<file path="src/rtl/imem_loader.sv">
// ---------------------------------------------------------------------------
// imem_loader
//
// Boot-time instruction-memory loader. Consumes a byte stream made of a
// 16-bit big-endian word count followed by that many big-endian 32-bit
// instruction words. Each assembled word is written into instruction memory
// at consecutive word addresses starting from 0. Once the load completes, the
// loader releases the CPU by raising cpu_run. A header count larger than the
// memory depth is rejected: the loader raises error and performs no writes.
//
// Ports
//   clock       : single clock, rising edge
//   reset_n     : asynchronous active-low reset
//   byte_valid  : upstream offers byte_data this cycle
//   byte_data   : load stream byte
//   byte_ready  : loader accepts a byte this cycle (transfer = valid && ready)
//   restart     : begin a new load; only honoured in DONE or ERROR
//   imem_we     : instruction-memory write strobe (one cycle per word)
//   imem_addr   : instruction-memory word address
//   imem_wdata  : instruction word to write
//   cpu_run     : high releases the CPU to fetch
//   busy        : a load is in progress
//   error       : header word count exceeded memory depth
// ---------------------------------------------------------------------------
module imem_loader #(
    parameter int ADDR_WIDTH = 8
) (
    input  logic                  clock,
    input  logic                  reset_n,
    input  logic                  byte_valid,
    input  logic [7:0]            byte_data,
    output logic                  byte_ready,
    input  logic                  restart,
    output logic                  imem_we,
    output logic [ADDR_WIDTH-1:0] imem_addr,
    output logic [31:0]           imem_wdata,
    output logic                  cpu_run,
    output logic                  busy,
    output logic                  error
);

    typedef enum logic [2:0] {
        ST_IDLE   = 3'd0,
        ST_HDR_HI = 3'd1,
        ST_HDR_LO = 3'd2,
        ST_DATA   = 3'd3,
        ST_WRITE  = 3'd4,
        ST_DONE   = 3'd5,
        ST_ERROR  = 3'd6
    } state_t;

    // Depth is held in 17 bits so that a full 16-bit count can be compared
    // against it even when ADDR_WIDTH is 16.
    localparam logic [16:0]           DEPTH     = 17'd1 << ADDR_WIDTH;
    localparam logic [ADDR_WIDTH-1:0] ADDR_ZERO = {ADDR_WIDTH{1'b0}};
    localparam logic [ADDR_WIDTH-1:0] ADDR_ONE  = {{(ADDR_WIDTH-1){1'b0}}, 1'b1};

    state_t                  r_state;
    logic [7:0]              r_count_hi;
    logic [15:0]             r_remaining;
    logic [ADDR_WIDTH-1:0]   r_word_idx;
    logic [1:0]              r_byte_idx;
    logic [31:0]             r_word;

    logic                    r_byte_ready;
    logic                    r_imem_we;
    logic [ADDR_WIDTH-1:0]   r_imem_addr;
    logic [31:0]             r_imem_wdata;
    logic                    r_cpu_run;
    logic                    r_busy;
    logic                    r_error;

    logic                    w_xfer;
    logic [15:0]             w_count;
    logic                    w_count_too_big;
    logic [31:0]             w_word_next;

    assign w_xfer          = byte_valid && r_byte_ready;
    assign w_count         = {r_count_hi, byte_data};
    assign w_count_too_big = ({1'b0, w_count} > DEPTH);
    // First byte of a word ends up in bits 31:24 after four shifts.
    assign w_word_next     = {r_word[23:0], byte_data};

    assign byte_ready = r_byte_ready;
    assign imem_we    = r_imem_we;
    assign imem_addr  = r_imem_addr;
    assign imem_wdata = r_imem_wdata;
    assign cpu_run    = r_cpu_run;
    assign busy       = r_busy;
    assign error      = r_error;

    // Loader FSM: state, datapath and all registered outputs.
    always_ff @(posedge clock or negedge reset_n) begin
        if (!reset_n) begin
            r_state      <= ST_IDLE;
            r_count_hi   <= 8'd0;
            r_remaining  <= 16'd0;
            r_word_idx   <= ADDR_ZERO;
            r_byte_idx   <= 2'd0;
            r_word       <= 32'd0;
            r_byte_ready <= 1'b0;
            r_imem_we    <= 1'b0;
            r_imem_addr  <= ADDR_ZERO;
            r_imem_wdata <= 32'd0;
            r_cpu_run    <= 1'b0;
            r_busy       <= 1'b0;
            r_error      <= 1'b0;
        end else begin
            case (r_state)
                ST_IDLE: begin
                    r_state      <= ST_HDR_HI;
                    r_byte_ready <= 1'b1;
                    r_busy       <= 1'b1;
                end

                ST_HDR_HI: begin
                    if (w_xfer) begin
                        r_count_hi <= byte_data;
                        r_state    <= ST_HDR_LO;
                    end
                end

                ST_HDR_LO: begin
                    if (w_xfer) begin
                        if (w_count == 16'd0) begin
                            r_state      <= ST_DONE;
                            r_byte_ready <= 1'b0;
                            r_busy       <= 1'b0;
                            r_cpu_run    <= 1'b1;
                        end else if (w_count_too_big) begin
                            r_state      <= ST_ERROR;
                            r_byte_ready <= 1'b0;
                            r_busy       <= 1'b0;
                            r_error      <= 1'b1;
                        end else begin
                            r_state     <= ST_DATA;
                            r_remaining <= w_count;
                            r_word_idx  <= ADDR_ZERO;
                            r_byte_idx  <= 2'd0;
                        end
                    end
                end

                ST_DATA: begin
                    if (w_xfer) begin
                        r_word     <= w_word_next;
                        r_byte_idx <= r_byte_idx + 2'd1;
                        if (r_byte_idx == 2'd3) begin
                            // Strobe is registered here so it is high for
                            // exactly the one cycle spent in WRITE.
                            r_state      <= ST_WRITE;
                            r_byte_ready <= 1'b0;
                            r_imem_we    <= 1'b1;
                            r_imem_addr  <= r_word_idx;
                            r_imem_wdata <= w_word_next;
                        end
                    end
                end

                ST_WRITE: begin
                    r_imem_we   <= 1'b0;
                    r_word_idx  <= r_word_idx + ADDR_ONE;
                    r_remaining <= r_remaining - 16'd1;
                    // Termination uses the remaining count rather than the
                    // index, so a full-depth load whose index wraps to 0
                    // still stops after the last word.
                    if (r_remaining == 16'd1) begin
                        r_state   <= ST_DONE;
                        r_busy    <= 1'b0;
                        r_cpu_run <= 1'b1;
                    end else begin
                        r_state      <= ST_DATA;
                        r_byte_ready <= 1'b1;
                    end
                end

                ST_DONE, ST_ERROR: begin
                    if (restart) begin
                        r_state      <= ST_HDR_HI;
                        r_byte_ready <= 1'b1;
                        r_busy       <= 1'b1;
                        r_cpu_run    <= 1'b0;
                        r_error      <= 1'b0;
                        r_word_idx   <= ADDR_ZERO;
                        r_byte_idx   <= 2'd0;
                    end
                end

                default: begin
                    r_state      <= ST_IDLE;
                    r_byte_ready <= 1'b0;
                    r_imem_we    <= 1'b0;
                    r_cpu_run    <= 1'b0;
                    r_busy       <= 1'b0;
                    r_error      <= 1'b0;
                end
            endcase
        end
    end

endmodule

</file>
<file path="config.mk">
export PLATFORM = asap7
export DESIGN_NAME = imem_loader
export DESIGN_NICKNAME = d
export VERILOG_FILES = /design/src/rtl/imem_loader.sv
export SDC_FILE = /design/constraint.sdc
export NUM_CORES = 1
export LEC_CHECK = 0
export BUFFER_PORTS_ARGS = -buffer_cell BUFx3_ASAP7_75t_R
export CAP_MARGIN = 20
export CORE_MARGIN = 3
export CORE_UTILIZATION = 40
export CORNER = BC
export CTS_CLUSTER_SIZE = 12
export DETAILED_ROUTE_END_ITERATION = 6
export MAX_ROUTING_LAYER = M5
export PLACE_DENSITY = 0.65
export SKIP_CTS_REPAIR_TIMING = 1
export SLEW_MARGIN = 20
export SYNTH_ARGS = -nofsm -noshare
export SYNTH_HDL_FRONTEND = slang
export SYNTH_SLANG_ARGS = --single-unit
</file>
<file path="constraint.sdc">
# times in ps, capacitances in fF
create_clock -name clock -period 280 [get_ports clock]
set_input_delay 14 -clock clock [delete_from_list [all_inputs] [get_ports clock]]
set_output_delay 14 -clock clock [all_outputs]
set_load 1 [all_outputs]
</file>
==> results.md, run 1 <==
- Share of the yosys chip area belonging to registers: between 50% and 60%
- Worst slew pin tran: around 100 ps
- Fill cell count: around 940
- Critical Path AT: approximately 280 ps
- Synthesis-stage register bit count: 106
- Post-Route Utilization: 49.5%
- Critical Path End: imem_addr[2]
- Post-Syn Instances: 530
- Routability cong.: between 0.6 and 0.7
- R2R cell count: 6
- Final net count: around 730
- DP HPWL: between 1 and 1.5 mm
- Most numerous cell in the Yosys netlist: DFFASRHQNx1
- Die width: approximately 20 um
- Max-Cap Viols: 0
- Share of layout cells above drive strength 1: between 20% and 30%
- Remaining DRCs: 0
- WP buf/inv: 2
- Leakage Power: roughly 56 nW
- TritonCTS buffer count: 9
- Synth warnings: 1
- Syn_area_per_cell: ~0.15 sq um
- Largest net degree at the start of global routing: 46
- CP startpoint: r_state[1]
- Total congestion overflow: 0
- Detailed-route via count: roughly 5300
- Reg area: between 40 and 50 sq um
- Post-Route Setup TNS: 0 ps
- Port bufs: 56
- Die Area: roughly 400 sq um
- Worst r2r src: r_state[1]
- Clk pin slew, worst setup/hold paths: between 20 and 25 ps
- WS Path Type: reg -> reg
- Highest Clock Rate: 4140 MHz
- Max stage delay on crit path: around 62 ps
- Ant diodes: 0
- WP depth: 6
- Worst slew margin: 69.3%
- Unrepaired setup endpoints after global routing: no
- Hold slack: about 2.4 ps
- Fraction of registers with async set/reset: 100%
- Worst skew pair latency: roughly 51 ps
- Setup Skew: approximately 4.1 ps
- Pwr/cell area: 8020 mW/mm^2
- CTS H-tree depth: 3
- Top FF cell, synth: DFFASRHQNx1
- GRT Util Overall: about 6%
- I/O pin cnt: between 50 and 60
- Worst path required time: 319 ps
- Initial core utilization: approximately two fifths
- Commonest cells in the netlist: 106 x DFFASRHQNx1, 62 x INVx1, 59 x OA21x2
- Area occupied by multi-input gates: approximately 33 sq um
- Core ar.: 188 sq um
- Tmin final: 242 ps
- R2r endpoint: imem_addr[2]
- Global-route wire length before repair: around 2.5 mm
- Clock tree buffer depth: 2
- Top post-synthesis cells by area: DFFASRHQNx1 51%, OA21x2 7.7%, NAND2x1 6.3%, AOI21x1 4.8%, AO21x1 4.6%
- Root Buffer: BUFx4
- Setup slack, reg-to-reg: between 30 and 40 ps
- Status: finished clean
- Drt pass-1 iters: 4
- Area delta synth->final: 18.9%
- Startpoint Class: flip-flop
- Drt first-iter violations: 130
- Yosys top cell by area: DFFASRHQNx1
- Crit. End Element: flip-flop
- Fin area: 93.2 sq um
- Final hold vios: 0
- TritonCTS clock tree: built
- Vias in the first global route: ~4700
- Post-synth cell types: 33
- Final Cycle Share: a little under nine tenths
- Slowest stage cell, crit path: DFFASRHQNx1
- CP Cell Sequence: BUFx3 > NOR2x1 > AND2x2 > AND3x2 > BUFx6f > OA21x2
- Post-Synthesis Cell Area: just under 80 sq um
- Delay-heaviest family, CP: simple AND/OR/NAND/NOR gates
- Routed Wire Length: 1.59 mm
- Maximum fanout along the worst path: 39
- Die H: about 20 um
- Peak VDD IR: approximately 3.1 mV
- TritonCTS Sinks: around 110
- Antenna-violating nets left: 0
- Detailed-route wire length per cell: between 1.5 and 2 um
- HP Class: in -> reg
- Row count: 50
- Final setup fails: 0
- Slew Viols, Final: 0
- Placed inst area: roughly 90 sq um
- Routed vias/inst: ~6.5
- Yosys top cell area share: around half
==> where the power goes <==
group / internal [mW] / leakage, nW / switching, mW / total (mW)
sequential: 0.399 / 12.3 / 0 / 0.399
combinational: 0.0128 / 42.4 / 0.0335 / 0.0463
clock: 0.106 / 1.20 / 0.196 / 0.302
total: 0.518 / 55.8 / 0.229 / 0.747
==> cell families (layout without fill, tap and decap cells) <==
group,Yosys count,count (layout),synth area share [%]
other,1,106,0.0558
and+or+nand+nor,157,157,17.9
buffers and inverters,92,176,6.81
AOI/OAI and AO/OA,172,172,23.5
xor gates and xnor gates,2,2,0.409
DFF,106,106,51.3
==> metrics by stage <==
step                worst slack, ps  instances  total power [mW]
finish                         38.2        819             0.747
CTS                            41.2        794             0.744
global placement               47.3        779             0.450
floorplan                      70.3        635             0.429
global route                   30.7        819             0.773
detailed placement             45.7        779             0.450
==> layout by cell type, fill, tap and decap left out, drive strengths merged <==
master,n
BUF,107
DFFASRHQN,106
TIEHI,106
INV,69
OA21,59
NAND2,56
AO21,48
AND3,39
AOI21,32
AND2,20
OAI21,16
NOR2,14
OR3,11
AND4,9
OAI22,5
OR4,3
OR2,3
OA211,3
XNOR2,2
AO31,2
OA22,2
AOI22,2
AO32,2
OA33,1
NAND3,1
OR5,1
==> routing by layer <==
| layer | wire length (um) | GRT usage, % | vias to the layer above | share of wire [%] |
|---|---|---|---|---|
| M2 | 636 | 10.9 | 3015 | 40 |
| M7 | 0 | - | - | 0 |
| M4 | 165 | 2.38 | 36 | 10 |
| M6 | 0 | - | 0 | 0 |
| M3 | 765 | 8.66 | 260 | 48 |
| M5 | 24 | 0.715 | 0 | 1.5 |
| M1 | - | - | 2034 | - |
==> area by class of cell <==
type | count | share of cell area (%)
multi-input combinational | 331 | 35.2
tie | 106 | 4.98
sequential | 106 | 43.1
timing repair buffer | 97 | 8.84
clock buffer | 10 | 1.17
inverter | 64 | 3.07
clock inverter | 5 | 0.501
tap | 100 | 3.13
==> flip-flops by register name, summed over array words and instances, names as in the netlist, 2 cells and up <==
signal / cells
imem_addr: 8
imem_wdata: 32
r_byte_idx: 2
r_count_hi: 8
r_remaining: 16
r_state: 3
r_word: 24
r_word_idx: 8
==> worst min-delay path, delay by kind of cell <==
family	cells	cell delay [ps]
buffers and inverters	2	24
AOI/OAI and AO/OA	2	30
==> worst min-delay path by stage <==
stage	startpoint	end	slack [ps]	depth (start not counted)
after global placement	reset_n	imem_addr[0]	22	1
after detailed placement	reset_n	imem_addr[2]	22	1
after floorplan	reset_n	busy	-3	0
final	byte_data[1]	r_remaining[1]	2	4
after CTS	reset_n	imem_addr[2]	-34	1
after global routing	byte_data[1]	r_remaining[1]	0.4	4
(Power assumes the default switching activity.)
==> run 2, diff against run 1 <==
--- a/config.mk
+++ b/config.mk
@@ -12,7 +12,6 @@
 export CORNER = BC
 export CTS_CLUSTER_SIZE = 12
 export DETAILED_ROUTE_END_ITERATION = 6
-export MAX_ROUTING_LAYER = M5
 export PLACE_DENSITY = 0.65
 export SKIP_CTS_REPAIR_TIMING = 1
 export SLEW_MARGIN = 20
==> run 2 against run 1 <==
Effect of this change:
- utilization up 0.23 points
- routed wire length down 0.13%
- clock skew down 0.34 ps
==> results.md, run 2 (synthesis results as in run 1) <==
- TritonCTS Sinks: 106 (unchanged)
- Pwr/cell area: 8440 mW/mm^2 (+5.3%)
- Die H: 20.0 um (unchanged)
- Most frequent cells in the layout: 106 x DFFASRHQNx1, 106 x TIEHIx1, 70 x BUFx3
- Routed Wire Length: 1.59 mm (-0.13%)
- Detailed-route wire length per cell: 1.94 um (-0.37%)
- Core ar.: 188 sq um (unchanged)
- Unrepaired setup endpoints after global routing: no
- Tmin final: 247 ps (+4.99 ps)
- I/O pin cnt: 57 (unchanged)
- Clk pin slew, worst setup/hold paths: 23 ps (about the same)
- WP buf/inv: 0 (-2)
- Global-route wire length before repair: 2.44 mm (-1.3%)
- Fill cell count: 978 (+3.8%)
- Worst skew pair latency: 51 ps (about the same)
- Placed inst area: 89.8 sq um (unchanged)
- Max stage delay on crit path: 65 ps (+3 ps)
- Clock tree buffer depth: 2 (unchanged)
- Slew Viols, Final: 0 (unchanged)
- Largest net degree at the start of global routing: 46 (unchanged)
- Post-Route Setup TNS: 0 ps (unchanged)
- Row count: 50 (unchanged)
- Total congestion overflow: 0 (unchanged)
- Die Area: 400 sq um (unchanged)
- Pre-CTS WS: 42.9 ps (-2.74 ps)
- Leakage Power: 56.3 nW (+0.75%)
- Final net count: 728 (+0.14%)
- Vias in the first global route: 4736 (+1.1%)
- Routability cong.: 0.567 (-8.5%)
- WL M4: 184 um (+12%)
- CTS H-tree depth: 3 (unchanged)
- Antenna-violating nets left: 0 (unchanged)
- Drt pass-1 iters: 3 (-1)
- Area delta synth->final: 19.5%
- Final Cycle Share: 88.1% (+1.8 points)
- WS Path Type: reg -> reg
- Largest register FFs: 32 (unchanged)
- Share of layout cells above drive strength 1: 30.1% (+0.19 points)
- Root Buffer: BUFx4
- Drt first-iter violations: 115 (-12%)
- Crit. End Element: flip-flop
- Fin cells: 821 (+0.24%)
- Worst path required time: 320 ps (about the same)
- Highest Clock Rate: 4050 MHz (-2.0%)
- Dpl cells: 779 (unchanged)
- Port bufs: 56 (unchanged)
- Routed vias/inst: 6.55 (+0.41%)
- Setup Skew: 3.81 ps (-0.338 ps)
- Worst slew pin tran: 96.6 ps (-1.57 ps)
- Max-Cap Viols: 0 (unchanged)
- Worst slew margin: 69.8% (+0.49 points)
- Total power: 790 uW (+5.8%)
- Initial core utilization: 41.7% (unchanged)
- Maximum fanout along the worst path: 19 (-51%)
- Delay-heaviest family, CP: compound AO/OA/AOI/OAI gates
- DP HPWL: 1.14 mm (+0.23%)
- Fin area: 93.6 sq um (+0.47%)
- HP Class: in -> async
- TritonCTS buffer count: 9 (unchanged)
- TritonCTS clock tree: built
- Wire length on M3: 767 um (+0.26%)
- Die width: 20.0 um (unchanged)
- Critical Path AT: 287 ps (+6 ps)
- Peak VDD IR: 4.16 mV (+32%)
- Detailed-route via count: 5380 (+0.65%)
- Ant diodes: 0 (unchanged)
- GRT Util Overall: 4.58% (-1.5 points)
- Setup ws final: 33.3 ps (-4.99 ps)
- Final hold vios: 0 (unchanged)
- Final setup fails: 0 (unchanged)
- Startpoint Class: flip-flop
- Remaining DRCs: 0 (unchanged)
- CP Cell Sequence: OR3x1 > AO31x2 > OA21x2 > OA211x2 > AOI21x1
- Slowest stage cell, crit path: DFFASRHQNx1
- Status: finished clean
- Wl on M2: 611 um (-3.9%)
run 2: area by class of cell:
type	count	area [sq um]	area share, %
Clock buffer	12	1.56	1.67
Clock inverter	4	0.365	0.389
Tie cell	106	4.64	4.95
Tap cell	100	2.92	3.11
Inverter	64	2.86	3.05
Multi-Input combinational cell	331	32.8	35.0
Timing Repair Buffer	98	8.31	8.88
Sequential cell	106	40.2	42.9
run 2: path summary, 6_finish.rpt:
kind / cells after the start / slack [ps] / startpoint / endpoint
max: 5 / 33 / r_state[1] / r_remaining[12]
min: 4 / 2 / reset_n / r_word[21]
max reg2reg: 5 / 33 / r_state[1] / r_remaining[12]
min reg2reg: 1 / 38 / r_remaining[11] / r_remaining[11]
max in group asynchronous: 4 / 246 / reset_n / imem_wdata[21]
min in group clock: 4 / 6 / byte_data[0] / r_word[0]
run 2: report_power, final:
group / internal (mW) / total [mW] / switching [mW]
logic: 0.0130 / 0.0467 / 0.0337
registers: 0.399 / 0.399 / 0
clock network: 0.152 / 0.345 / 0.193
run 2: routing by layer:
metal,GRT usage [%],share of wire [%],vias up
M1,-,-,2037
M2,10.2,38,3015
M3,8.85,48,295
M4,2.51,12,33
M5,0.705,1.6,0
M6,0,0,0
M7,0,0,-
run 2: tightest hold or removal path, delay by kind of cell:
family	cells	cell delay [ps]
buf+inv	4	60
run 2: metrics by stage:
step                      hold slack (ps)  util (%)
final                                2.46      49.8
after global routing                 1.78      49.8
after CTS                           -34.7      48.8
after global placement               22.1      47.7
after floorplan                     -2.90         -
after detailed placement             22.1      47.7
==> run 3, diff against run 2 <==
--- a/config.mk
+++ b/config.mk
@@ -12,7 +12,7 @@
 export CORNER = BC
 export CTS_CLUSTER_SIZE = 12
 export DETAILED_ROUTE_END_ITERATION = 6
-export PLACE_DENSITY = 0.65
+export PLACE_DENSITY = 0.61
 export SKIP_CTS_REPAIR_TIMING = 1
 export SLEW_MARGIN = 20
 export SYNTH_ARGS = -nofsm -noshare
==> constraint.sdc (replaced) <==
# times in ps, capacitances in fF
create_clock -name clock -period 279 [get_ports clock]
set_input_delay 13.95 -clock clock [delete_from_list [all_inputs] [get_ports clock]]
set_output_delay 13.95 -clock clock [all_outputs]
set_load 1 [all_outputs]
==> run 3 against run 2 <==
Effect of this change:
- clock skew is 0.28 ps lower
- final cell count is 0.49% lower
- non-clock buffer count is 4 lower
- utilization is 0.22 points lower
- final area is 0.44% lower
- highest routed layer unchanged
- total power is 5.3% lower
==> results.md, run 3 (synthesis results as in run 1) <==
- Vias in the first global route: 4790 (+1.1%)
- R2R cell count: 5 (unchanged)
- Startpoint Class: flip-flop
- Clk pin slew, worst setup/hold paths: 23 ps (about the same)
- Crit. End Element: flip-flop
- Final net count: 724 (-0.55%)
- Status: finished clean
- Core ar.: 188 sq um (unchanged)
- WS Path Type: reg -> reg
- Ant diodes: 0 (unchanged)
- Pwr/cell area: 8030 mW/mm^2 (-4.9%)
- Area delta synth->final: 19.0%
- Largest register FFs: 32 (unchanged)
- Placed inst area: 89.8 sq um (about the same)
- Detailed-route wire length per cell: 1.94 um (+0.24%)
- Worst skew pair latency: 51 ps (about the same)
- Leakage Power: 55.7 nW (-0.94%)
- GRT Util Overall: 4.67% (+0.091 points)
- Largest net degree at the start of global routing: 44 (-4.3%)
- Routed Wire Length: 1.59 mm (-0.25%)
- Root Buffer: BUFx4
- Most frequent cells in the layout: 106 x DFFASRHQNx1, 106 x TIEHIx1, 68 x BUFx3
- TritonCTS buffer count: 9 (unchanged)
- CTS H-tree depth: 3 (unchanged)
- HP Class: in -> async
- Remaining DRCs: 0 (unchanged)
- Initial core utilization: 41.7% (unchanged)
- I/O pin cnt: 57 (unchanged)
- TritonCTS Sinks: 106 (unchanged)
- Critical Path AT: 288 ps (about the same)
- Row count: 50 (unchanged)
- Final Cycle Share: 89.4% (+1.3 points)
- Die H: 20.0 um (unchanged)
- Fin area: 93.2 sq um (-0.44%)
- Hold slack: 1.62 ps (-0.834 ps)
- Die width: 20.0 um (unchanged)
- Post-Route Setup TNS: 0 ps (unchanged)
- DP HPWL: 1.13 mm (-0.92%)
- TritonCTS clock tree: built
- Port bufs: 56 (unchanged)
- Worst path required time: 317 ps (-2 ps)
- Final hold vios: 0 (unchanged)
- Worst slew margin: 57.5% (-12 points)
- Drt pass-1 iters: 4 (+1)
- Antenna-violating nets left: 0 (unchanged)
- Die Area: 400 sq um (unchanged)
- Peak VDD IR: 3.12 mV (-25%)
- Drt first-iter violations: 110 (-4.3%)
- Setup Skew: 3.53 ps (-0.278 ps)
- Detailed-route via count: 5312 (-1.3%)
- Routed vias/inst: 6.50 (-0.78%)
- Slew Viols, Final: 0 (unchanged)
- Highest Clock Rate: 4010 MHz (-1.1%)
- Total congestion overflow: 0 (unchanged)
- Max-Cap Viols: 0 (unchanged)
- Global-route wire length before repair: 2.49 mm (+2.1%)
- Maximum fanout along the worst path: 19 (unchanged)
- Final setup fails: 0 (unchanged)
- Tmin final: 250 ps (+2.80 ps)
- Unrepaired setup endpoints after global routing: no
- Worst slew pin tran: 136 ps (+39.5 ps)
- Routability cong.: 0.539 (-4.9%)
- Clock tree buffer depth: 2 (unchanged)
- Share of layout cells above drive strength 1: 29.7% (-0.39 points)
run 3: cell count changes in the layout (fill, tap and decap cells not counted), sizes merged:
cell,change
BUF,-7
CKINVDC,+1
INV,+2
run 3: routing by layer:
layer / global-route usage, % / vias to the layer above / routed length, um
M7: 0 / - / 0
M6: 0 / 0 / 0
M5: 0.813 / 0 / 26
M4: 2.23 / 38 / 161
M3: 9.10 / 280 / 764
M2: 10.5 / 2965 / 633
M1: - / 2029 / -
run 3: per-stage QoR:
stage / power [mW] / setup WS (ps) / utilization, % / std cells
after floorplan: 0.430 / 69.3 / - / 635
after global placement: 0.452 / 39.3 / 47.7 / 778
after detailed placement: 0.452 / 37.9 / 47.7 / 778
after CTS: 0.748 / 33.7 / 48.7 / 794
after global routing: 0.776 / 23.2 / 49.6 / 817
final: 0.748 / 29.5 / 49.6 / 817
run 3: layout make-up:
type / count / area, sq um
Timing Repair Buffer: 94 / 8.06
Clock buffer: 9 / 0.919
Fill cell: 976 / 94.9
Tie cell: 106 / 4.64
Multi-Input combinational cell: 331 / 32.8
Tap cell: 100 / 2.92
Inverter: 64 / 2.86
Clock inverter: 7 / 0.846
Sequential cell: 106 / 40.2
run 3: worst paths after layout:
kind | endpoint | slack (ps) | from
min in group clock | r_remaining[5] | 3 | byte_data[5]
hold reg to reg | r_remaining[11] | 39 | r_remaining[11]
hold / removal | imem_wdata[1] | 2 | reset_n
setup reg to reg | r_remaining[9] | 29 | r_state[1]
setup / recovery | r_remaining[9] | 29 | r_state[1]
max in group asynchronous | r_remaining[8] | 225 | reset_n
run 3: where the power goes:
part | total, mW | leakage, nW | switching, mW | internal [mW]
clock | 0.302 | 1.17 | 0.206 | 0.0960
sequential | 0.400 | 12.3 | 0 | 0.400
combinational | 0.0460 | 42.3 | 0.0336 | 0.0123
run 3: worst max-delay path, stage by stage (launching register included):
cell and delay (ps):
DFFASRHQNx1 69, OR3x1 46, AO31x2 30, OA21x2 33, OA211x2 42, AOI21x1 10
